==> src/rtl/fanin_merge_pkg.sv <==
// Shared constants, types and helpers for the round-robin fan-in merge.
// The optional accepted-beat counter is controlled by FANIN_MERGE_CNT_EN.
package fanin_merge_pkg;

    localparam int N_IN_MAX = 16;
    localparam int CNT_W    = 16;

    typedef logic [CNT_W-1:0] xfer_cnt_t;

    // Index width for n entries; a single bit is kept even when n <= 2.
    function automatic int idx_w(input int n);
        return (n > 2) ? $clog2(n) : 1;
    endfunction

endpackage

==> src/rtl/fanin_rr_merge_rr_arbiter.sv <==
// Combinational round-robin arbiter: the first requester found scanning
// from ptr upward (mod N) wins. Priority pointer state lives in the parent.
module rr_arbiter
    import fanin_merge_pkg::*;
#(
    parameter  int N  = 8,
    localparam int IW = idx_w(N)
) (
    input  logic [N-1:0]  req,
    input  logic [IW-1:0] ptr,
    input  logic          en,
    output logic [N-1:0]  gnt,
    output logic [IW-1:0] gnt_idx,
    output logic          any
);

    logic [IW:0] pos;

    always_comb begin
        gnt     = '0;
        gnt_idx = '0;
        any     = 1'b0;
        pos     = '0;
        for (int k = 0; k < N; k++) begin
            // ptr + k is below 2N, so a single subtraction performs the wrap.
            pos = {1'b0, ptr} + (IW+1)'(k);
            if (pos >= (IW+1)'(N))
                pos = pos - (IW+1)'(N);
            if (en && !any && req[pos[IW-1:0]]) begin
                gnt[pos[IW-1:0]] = 1'b1;
                gnt_idx          = pos[IW-1:0];
                any              = 1'b1;
            end
        end
    end

endmodule

==> src/rtl/fanin_rr_merge.sv <==
// N_IN valid/ready sources merged into one registered sink via round-robin.
// Define FANIN_MERGE_CNT_EN to add the saturating xfer_cnt beat counter.
module fanin_rr_merge
    import fanin_merge_pkg::*;
#(
    parameter int N_IN   = 8,
    parameter int DATA_W = 8,
    parameter int IDX_W  = idx_w(N_IN)
) (
    input  logic                     iccad_clk,
    input  logic                     iccad_rst_n,
    input  logic [N_IN-1:0]          in_valid,
    input  logic [N_IN*DATA_W-1:0]   in_data,
    output logic [N_IN-1:0]          in_ready,
    output logic                     out_valid,
    output logic [DATA_W-1:0]        out_data,
    output logic [IDX_W-1:0]         out_src,
    input  logic                     out_ready
`ifdef FANIN_MERGE_CNT_EN
    ,
    output logic [CNT_W-1:0]         xfer_cnt
`endif
);

    // Handshake: a beat moves on a rising edge where valid && ready are both
    // high; producers hold valid and data until then. in_ready is derived
    // from in_valid and output-register occupancy only, never from in_data.

    logic [IDX_W-1:0]  rr_ptr;
    logic [IDX_W-1:0]  gnt_idx;
    logic [N_IN-1:0]   gnt;
    logic              gnt_any;
    logic              can_load;
    logic [DATA_W-1:0] gnt_data;

    assign can_load = !out_valid || out_ready;

    // Reset gates the enable so no source sees ready while held in reset.
    rr_arbiter #(
        .N(N_IN)
    ) u_arb (
        .req     (in_valid),
        .ptr     (rr_ptr),
        .en      (can_load && iccad_rst_n),
        .gnt     (gnt),
        .gnt_idx (gnt_idx),
        .any     (gnt_any)
    );

    assign in_ready = gnt;

    always_comb begin
        gnt_data = '0;
        for (int i = 0; i < N_IN; i++) begin
            if (gnt[i])
                gnt_data = in_data[i*DATA_W +: DATA_W];
        end
    end

    always_ff @(posedge iccad_clk or negedge iccad_rst_n) begin
        if (!iccad_rst_n) begin
            out_valid <= 1'b0;
            out_data  <= '0;
            out_src   <= '0;
            rr_ptr    <= '0;
        end else if (gnt_any) begin
            out_valid <= 1'b1;
            out_data  <= gnt_data;
            out_src   <= gnt_idx;
            rr_ptr    <= (gnt_idx == IDX_W'(N_IN-1)) ? '0 : gnt_idx + IDX_W'(1);
        end else if (out_ready) begin
            out_valid <= 1'b0;
        end
    end

`ifdef FANIN_MERGE_CNT_EN
    always_ff @(posedge iccad_clk or negedge iccad_rst_n) begin
        if (!iccad_rst_n)
            xfer_cnt <= '0;
        else if (out_valid && out_ready && (xfer_cnt != '1))
            xfer_cnt <= xfer_cnt + CNT_W'(1);
    end
`endif

endmodule

==> config.mk <==
export PLATFORM = asap7
export DESIGN_NAME = fanin_rr_merge
export DESIGN_NICKNAME = d
export VERILOG_FILES = /design/src/rtl/fanin_merge_pkg.sv /design/src/rtl/fanin_rr_merge_rr_arbiter.sv /design/src/rtl/fanin_rr_merge.sv
export SDC_FILE = /design/constraint.sdc
export NUM_CORES = 1
export LEC_CHECK = 0
export BUFFER_PORTS_ARGS = -buffer_cell BUFx2_ASAP7_75t_R
export CORE_MARGIN = 1.2
export CORE_UTILIZATION = 58
export CORNER = BC
export CTS_CLUSTER_DIAMETER = 8
export DETAILED_ROUTE_END_ITERATION = 12
export PLACE_DENSITY = 0.87
export RECOVER_POWER = 25
export SYNTH_ARGS = -nofsm -noshare
export SYNTH_HDL_FRONTEND = slang
export SYNTH_SLANG_ARGS = --single-unit
export TNS_END_PERCENT = 50
==> constraint.sdc <==
# times in ps, capacitances in fF
create_clock -name iccad_clk -period 630 [get_ports iccad_clk]
set_input_delay 0 -clock iccad_clk [delete_from_list [all_inputs] [get_ports iccad_clk]]
set_output_delay 0 -clock iccad_clk [all_outputs]
set_load 2 [all_outputs]
==> results of run 1 <==
where the power goes:
group          switching [mW]  internal, mW
clock                  0.0127        0.0171
sequential             0.0407        0.0699
combinational           0.376         0.369
worst max path at each step:
stage	cells past startpoint	end	slack, ps	start
2_1_floorplan	13	out_data[0]	299	rr_ptr[0]
3_5_place_dp	10	out_data[0]	184	rr_ptr[1]
6_report	11	out_data[4]	156	rr_ptr[1]
5_1_grt	11	out_data[0]	149	rr_ptr[1]
4_1_cts	11	out_data[0]	168	rr_ptr[1]
3_3_place_gp	10	out_data[0]	190	rr_ptr[1]
synthesized netlist by cell type, types with 5 or more instances:
master	n	share of area, %
BUFx3	10	2.2
AO222x2	8	3.6
AO221x1	11	4.1
DFFASRHQNx1	15	15
OR2x2	6	1.3
OA211x2	17	5.1
NAND2x1	25	5.6
AND2x2	32	7.2
OR4x1	11	2.9
AND4x1	14	3.7
AO21x1	14	3.1
OAI21x1	7	2.1
INVx1	25	2.8
OA21x2	19	5.0
AOI221x1	5	2.6
BUFx2	11	2.1
AND3x1	24	5.4
OA31x2	8	4.5
OR5x1	5	1.5
OR3x1	15	3.4
AO32x1	10	3.0
metal layers:
metal	wire (µm)	GRT usage [%]	share of wire [%]	up-vias
M4	224	3.90	18	67
M6	0	0	0	0
M1	-	-	-	1488
M2	364	28.1	29	2170
M3	620	28.9	49	508
M7	0	0	0	-
M5	58	2.99	4.6	0
repair_timing:
action / in CTS / in global routing
hold buffers: 22 / 0
hold endpoints to repair: 24 / 0
endpoints found under the setup margin: 0 / 0
cells by family after synthesis:
logic type	count (synthesis)	synth area share [%]
other	1	0.112
flip-flops	15	14.6
AO/OA/AOI/OAI	111	37.4
AND/OR/NAND/NOR	147	35.9
buffers and inverters	51	9.03
XOR/XNOR	7	2.95
metrics by stage:
| stage | area [µm²] | cells |
|---|---|---|
| after global placement | 45.9 | 474 |
| after global routing | 48.0 | 500 |
| after CTS | 48.0 | 500 |
| after detailed placement | 45.9 | 474 |
| final | 48.0 | 500 |
| after floorplan | 39.7 | 346 |
layout make-up:
type	count	area, µm²	area share, %
multi-input cells	265	29.8	62.1
repair buffers	117	8.54	17.8
flip-flops and latches	15	5.69	11.9
well taps	58	1.69	3.52
inverters	26	1.15	2.40
tie cells	15	0.656	1.37
clock buffers	4	0.452	0.942
flip-flops by register name (all words and copies together) (netlist names):
name,flops
out_data,8
out_src,3
rr_ptr,3
out_valid,1
worst max-delay path, stage by stage (launching register included):
cell and delay (ps):
DFFASRHQNx1 118, NOR2x1 49, XNOR2x2 30, OR4x1 33
AND2x2 28, AND4x2 34, OA211x2 39, OR3x1 38
AND2x2 22, OR5x1 35, OA31x2 19, BUFx2 14
==> metrics.txt, run 1 <==
RSZ-0062 raised after global routing false; Die Ht 10.6 µm; endpoints failing setup 0; # diodes 0; peak supply drop 0.00422 V; Vias per Instance 8.47; hold path start in_data[23]; clk buf depth 2; Max Slew Vio Count 0; reg-to-reg slack, setup 156 ps; critical path peak fanout 34; fmax 2110 MHz; first-pass GRT wire length 1930 µm; Yosys Warn Count 1; worst hold slack 8.02 ps; Clock transition at path regs 22 ps; Port Buf Inserts 94; DRC viols 0; TritonCTS clock tree done; hold path depth 4; setup total negative slack 0 ps; total power 885 µW; Die Width 10.6 µm; Syn Inst Count 332; Layout area overhead 22.8%; WHS Endpoint out_data[7]; Post-Route WL 1270 µm; critical path startpoint category flip-flop; Core Util, Final 75.2%; CP Class flip-flop to flip-flop; Critical Path AT 504 ps; vias post-DR 4,233; Fin. Hold Viols 0; total gr overflow 0; RD Place Congestion 0.573; fin crit period 474 ps; Worst Setup End Kind flip-flop; syn avg cell area 0.118 µm²; HPWL after DPL 944 µm; worst slack, placed 184 ps; Rows 29; commonest non-fill, non-tap cell in the layout BUFx2; setup ws final 156 ps; Initial Util 61.2%; post-route ant nets 0; vias in the first global route 3,751; Crit path required time 660 ps; Ports 95; Max-Slew Margin vs Limit 39.5%; R2R depth 11; # clock sinks 15; Avg WL per Cell 2.54 µm; FFs w/ async S/R, synth 100%; r2r endpoint out_data[4]; fill cell count 345; most frequent cells in the layout 119 x BUFx2, 32 x AND2x2, 25 x INVx1, 25 x NAND2x1, 24 x AND3x1; worst-skew pair later-pin latency 33 ps; Yosys reg bits 15; post-synthesis sequential area ratio 14.6%; largest net degree at the start of global routing 35; Resized cells post-CTS 0; layout cell share with drive strength beyond 1 50.9%; synth unique cells 41; Post-CTS Repair Setup Buffers 0; Synth Cell Area 39.1 µm²; CTS Buf Count 3; core area 63.8 µm²; overall routing resource usage 13.3%; Pre-antenna DRT Iters 4; Die ar. 112 µm²; H-tree Lvls 1; Post-layout nets 518; Top FF cell, synth DFFASRHQNx1; measured slew at the worst slew-check pin 194 ps; min-delay worst type primary input to flip-flop; clk_skew 2.12 ps; status complete, no violations; P_leak 30.2 nW; drt first-iter violations 149; Final Cycle Share 75.2%; clk root buf BUFx2; Pwr Density 18,400 nW/µm²; MaxCap Viol Count 0; worst r2r src rr_ptr[1]
(Power assumes the default switching activity.)
==> run 2, diff against run 1 <==
Settings changed: CORE_UTILIZATION 58 to 49, PLACE_DENSITY 0.87 to 0.78.
Clock period 630 ps to 420 ps, I/O delays scaled along.
==> run 2 against run 1 <==
Effect of this change:
- hold slack improved by 0.18 ps
- sequential power is 16% higher
- cell count grew 2.2%
- combinational power increased by 53%
- register-to-register slack worse by 140 ps
- cell area is 1.1% higher
- largest power group unchanged
==> metrics.txt, run 2 (synthesis gave the netlist of run 1 again) <==
overall routing resource usage 10.7% (-2.6 points); Post-Route WL 1170 µm (-8.1%); status complete, no violations; most frequent cells in the layout 119 x BUFx2, 32 x AND2x2, 25 x INVx1, 25 x NAND2x1, 24 x AND3x1; peak supply drop 0.00711 V (+69%); post-route ant nets 0 (unchanged); MaxCap Viol Count 0 (unchanged); commonest non-fill, non-tap cell in the layout BUFx2; RD Place Congestion 0.556 (-3.0%); hold path start in_data[16]; DRC viols 0 (unchanged); drt first-iter violations 166 (+11%); largest net degree at the start of global routing 37 (+5.7%); reg-to-reg slack, setup 17 ps (-139 ps); Die ar. 128 µm² (+14%); layout cell share with drive strength beyond 1 51.5% (+0.55 points); vias post-DR 4,037 (-4.6%); Layout area overhead 24.2%; slowest CP cell DFFASRHQNx1; Die Ht 11.3 µm (+6.8%); worst r2r src rr_ptr[1]; Avg WL per Cell 2.28 µm (-10%); Pwr Density 26,900 nW/µm² (+46%); Resized cells post-CTS 0 (unchanged); Worst Setup End Kind flip-flop; core area 76.5 µm² (+20%); vias in the first global route 3,606 (-3.9%); top flop regs out_data: 8 flops, out_src: 3 flops, rr_ptr: 3 flops; max reg flops 8 (unchanged); Final Cycle Share 96.0% (+21 points); Max stage delay on crit path 58 ps (-61 ps); # clock sinks 15 (unchanged); P_leak 30.5 nW (+0.94%); Rows 32 (+10%); worst hold slack 8.20 ps (+0.178 ps); endpoints failing setup 0 (unchanged); Vias per Instance 7.90 (-6.7%); TritonCTS clock tree done; total gr overflow 0 (unchanged); min-delay worst type primary input to flip-flop; first-pass GRT wire length 1780 µm (-7.7%); Max Slew Vio Count 0 (unchanged); CTS Buf Count 3 (unchanged); total power 1.30 mW (+47%); WHS Endpoint out_data[0]; HPWL after DPL 923 µm (-2.2%); r2r endpoint out_data[1]; Fin. Hold Viols 0 (unchanged); critical path peak fanout 36 (+5.9%); Critical Path AT 424 ps (-81 ps); Top reg by flops out_data; CP Class flip-flop to flip-flop; Post-layout nets 523 (+0.97%); Die Width 11.3 µm (+6.8%); Crit path required time 440 ps (-220 ps); fmax 2480 MHz (+17%); Post-CTS Repair Setup Buffers 0 (unchanged); worst-skew pair later-pin latency 33 ps (about the same); critical path startpoint category flip-flop; Initial Util 51.0% (-10 points); fin crit period 403 ps (-70.5 ps); setup total negative slack 0 ps (unchanged); Ports 95 (unchanged); R2R depth 13 (+2); measured slew at the worst slew-check pin 93.5 ps (-100 ps); Pre-antenna DRT Iters 4 (unchanged); Port Buf Inserts 94 (unchanged); worst-path cell chain BUFx6f -> NAND2x1 -> OA21x2 -> AOI22x1 -> NAND3x1 -> BUFx3 -> AND5x1 -> AO21x1 -> OAI22x1 -> AOI221x1 -> AO222x2 -> OA31x2 -> BUFx2; H-tree Lvls 1 (unchanged); hold path depth 4 (unchanged); clk_skew 2.86 ps (+0.737 ps); Clock transition at path regs 23 ps (about the same); # diodes 0 (unchanged); Core Util, Final 63.4% (-12 points); RSZ-0062 raised after global routing false; Max-Slew Margin vs Limit 70.8% (+31 points); clk root buf BUFx2; clk buf depth 2 (unchanged)
## run 2: timing repair
action	CTS	global route
hold endpoints to repair	24	0
hold buffers	22	0
endpoints found under the setup margin	0	0
## run 2: final cells by class
type	count	area (µm²)
clock buffers	3	0.219
multi-input cells	265	29.8
repair buffers	122	9.04
fillers	416	28.0
well taps	64	1.87
clock inverters	1	0.0875
inverters	26	1.15
tie cells	15	0.656
flip-flops and latches	15	5.69
## run 2: stage by stage
step	cells	worst slack [ps]	instance area, µm²
6_report	511	16.8	48.5
5_1_grt	511	5.67	48.5
4_1_cts	511	25.8	48.5
3_5_place_dp	485	41.6	46.6
3_3_place_gp	485	47.7	46.6
2_1_floorplan	346	89.0	39.7
## run 2: worst max-delay path, delay by kind of cell (launching register included)
family          cells  cell delay [ps]
compound gates      7              168
flops               1               58
simple gates        3               85
buf+inv             3               65
## run 2: where the power goes
group,leakage (nW),switching (mW),internal [mW]
combinational,28.6,0.588,0.555
sequential,1.75,0.0245,0.105
clock,0.196,0.0198,0.0112
total,30.5,0.632,0.671
## run 2: how the worst max path moves through the flow
| stage | startpoint | endpoint | cells after the start |
|---|---|---|---|
| 2_1_floorplan | rr_ptr[0] | out_data[0] | 13 |
| 3_3_place_gp | rr_ptr[1] | out_data[2] | 11 |
| 3_5_place_dp | rr_ptr[1] | out_data[0] | 11 |
| 4_1_cts | rr_ptr[1] | out_data[1] | 12 |
| 5_1_grt | rr_ptr[1] | out_data[0] | 13 |
| 6_report | rr_ptr[1] | out_data[1] | 13 |
## run 2: per-layer routing
| layer | vias up | share of wire, % | track usage (%) | wire [µm] |
|---|---|---|---|---|
| M1 | 1500 | - | - | - |
| M2 | 2075 | 31 | 23.5 | 366 |
| M3 | 395 | 48 | 22.6 | 561 |
| M4 | 67 | 16 | 2.81 | 183 |
| M5 | 0 | 4.6 | 2.41 | 54 |
| M6 | 0 | 0 | 0 | 0 |
| M7 | - | 0 | 0 | 0 |
==> run 3, diff against run 2 <==
Settings changed: REMOVE_ABC_BUFFERS set to 1.
==> run 3 against run 2 <==
Effect of this change:
- clock skew is 1.5 ps lower
- cell area is 0.60% higher
- sequential share of layout area is 0.070 points lower
- register-to-register slack hardly changed
- first-iteration DRC count is 8.4% lower
- sequential cell count stayed put
- non-clock buffer count is 1 higher
- critical path depth stayed put
- sequential power hardly changed
- maximum frequency is 0.33% lower
- via count is 2.6% higher
- critical path type unchanged
==> metrics.txt, run 3 (synthesis gave the netlist of run 1 again) <==
Rows 32 (unchanged); Port Buf Inserts 94 (unchanged); Clock transition at path regs 24 ps (about the same); Post-layout nets 524 (+0.19%); measured slew at the worst slew-check pin 121 ps (+27.1 ps); commonest non-fill, non-tap cell in the layout BUFx2; # diodes 0 (unchanged); Ports 95 (unchanged); Max-Slew Margin vs Limit 62.3% (-8.5 points); Fin. Hold Viols 0 (unchanged); Worst Setup End Kind flip-flop; Core Util, Final 63.8% (+0.38 points); DRC viols 0 (unchanged); total gr overflow 0 (unchanged); vias post-DR 4,140 (+2.6%); Top reg by flops out_data; hold path depth 4 (unchanged); hold path start in_data[13]; vias in the first global route 3,619 (+0.36%); Max Slew Vio Count 0 (unchanged); worst slack, placed 31.6 ps (-9.94 ps); RD Place Congestion 0.618 (+11%); clk buf depth 2 (unchanged); Die ar. 128 µm² (unchanged); most frequent cells in the layout 119 x BUFx2, 32 x AND2x2, 25 x INVx1, 25 x NAND2x1, 24 x AND3x1; P_leak 30.8 nW (+0.96%); TritonCTS clock tree done; first-pass GRT wire length 1810 µm (+1.7%); H-tree Lvls 1 (unchanged); critical path peak fanout 38 (+5.6%); CTS Buf Count 3 (unchanged); dpl cell area 46.5 µm² (-0.19%); slowest CP cell DFFASRHQNx1; Final Cycle Share 96.3% (+0.31 points); # clock sinks 15 (unchanged); Die Width 11.3 µm (unchanged); Pwr Density 27,400 nW/µm² (+1.8%); total power 1.33 mW (+2.4%); fill cell count 435 (+4.6%); RSZ-0062 raised after global routing false; Pre-antenna DRT Iters 4 (unchanged); post-route ant nets 0 (unchanged); status complete, no violations; peak supply drop 0.00589 V (-17%); Critical Path AT 427 ps (+4 ps); Layout area overhead 24.9%; layout cell share with drive strength beyond 1 51.6% (+0.11 points); Avg WL per Cell 2.35 µm (+2.9%); Max stage delay on crit path 52 ps (-5 ps); Placed Cells 484 (-0.21%); Crit path required time 443 ps (+2 ps); Resized cells post-CTS 0 (unchanged); endpoints failing setup 0 (unchanged); fmax 2470 MHz (-0.33%); Vias per Instance 8.09 (+2.4%); fin crit period 405 ps (+1.32 ps); Initial Util 51.0% (unchanged); largest net degree at the start of global routing 39 (+5.4%); worst-skew pair later-pin latency 33 ps (about the same); core area 76.5 µm² (unchanged); HPWL after DPL 928 µm (+0.53%); CP Class flip-flop to flip-flop; overall routing resource usage 11.1% (+0.40 points); area of the multi-input gates 29.8 µm² (unchanged); WHS Endpoint out_data[5]; worst-path cell chain BUFx6f -> NAND2x1 -> OA21x2 -> AOI22x1 -> NAND3x1 -> BUFx3 -> AND5x1 -> AO21x1 -> OAI22x1 -> AOI221x1 -> AO222x2 -> OA31x2 -> BUFx2; Sequential cell area 5.69 µm² (unchanged); worst r2r src rr_ptr[1]; clk_skew 1.36 ps (-1.50 ps); max reg flops 8 (unchanged); Post-Route WL 1200 µm (+3.1%); setup ws final 15.4 ps (-1.32 ps); reg-to-reg slack, setup 15 ps (about the same); min-delay worst type primary input to flip-flop; drt first-iter violations 152 (-8.4%); MaxCap Viol Count 0 (unchanged); critical path startpoint category flip-flop; Die Ht 11.3 µm (unchanged); design area 48.8 µm² (+0.60%); setup total negative slack 0 ps (unchanged); top flop regs out_data: 8 flops, out_src: 3 flops, rr_ptr: 3 flops; non-filler cells, final 512 (+0.20%); worst hold slack 8.00 ps (-0.197 ps); r2r endpoint out_data[7]; R2R depth 13 (unchanged); clk root buf BUFx2
==> run 3: cell types whose count changed in the layout (fill, tap and decap cells not counted), sizes merged <==
cell / change
BUF: +2
INV: -1
==> run 3: what timing repair did <==
action,4_1_cts,5_1_grt
setup buffers,0,2
hold buffers,22,0
hold endpoints to repair,24,0
setup endpoints to repair,0,5
==> run 3: routing by layer <==
| layer | vias up | wire length [µm] | global-route usage, % |
|---|---|---|---|
| M4 | 71 | 199 | 3.13 |
| M6 | 0 | 0 | 0 |
| M5 | 4 | 48 | 3.21 |
| M3 | 419 | 562 | 21.9 |
| M2 | 2145 | 390 | 25.4 |
| M1 | 1501 | - | - |
| M7 | - | 0 | 0 |
==> run 3: worst max-delay path, delay by kind of cell, from the launching register on <==
kind	cells	cell delay, ps
flops	1	52
buf+inv	3	63
simple gates	3	91
compound gates	7	169
==> run 3: report_power, final <==
| part | total (mW) | internal [mW] | switching, mW |
|---|---|---|---|
| clock | 0.0461 | 0.0257 | 0.0204 |
| sequential | 0.126 | 0.105 | 0.0217 |
| combinational | 1.16 | 0.563 | 0.600 |
| total | 1.33 | 0.693 | 0.642 |
==> run 3: worst max path at each step <==
stage,from,endpoint
floorplan,rr_ptr[1],out_data[0]
global placement,rr_ptr[0],out_data[6]
detailed placement,rr_ptr[0],out_data[3]
CTS,rr_ptr[0],out_data[3]
global route,rr_ptr[1],out_data[7]
finish,rr_ptr[1],out_data[7]
==> run 3: area by class of cell <==
| type | count | area share (%) |
|---|---|---|
| Tie cell | 15 | 1.34 |
| Tap cell | 64 | 3.82 |
| Sequential cell | 15 | 11.7 |
| Timing Repair Buffer | 123 | 18.8 |
| Clock buffer | 4 | 0.926 |
| Multi-Input combinational cell | 265 | 61.1 |
| Inverter | 26 | 2.36 |
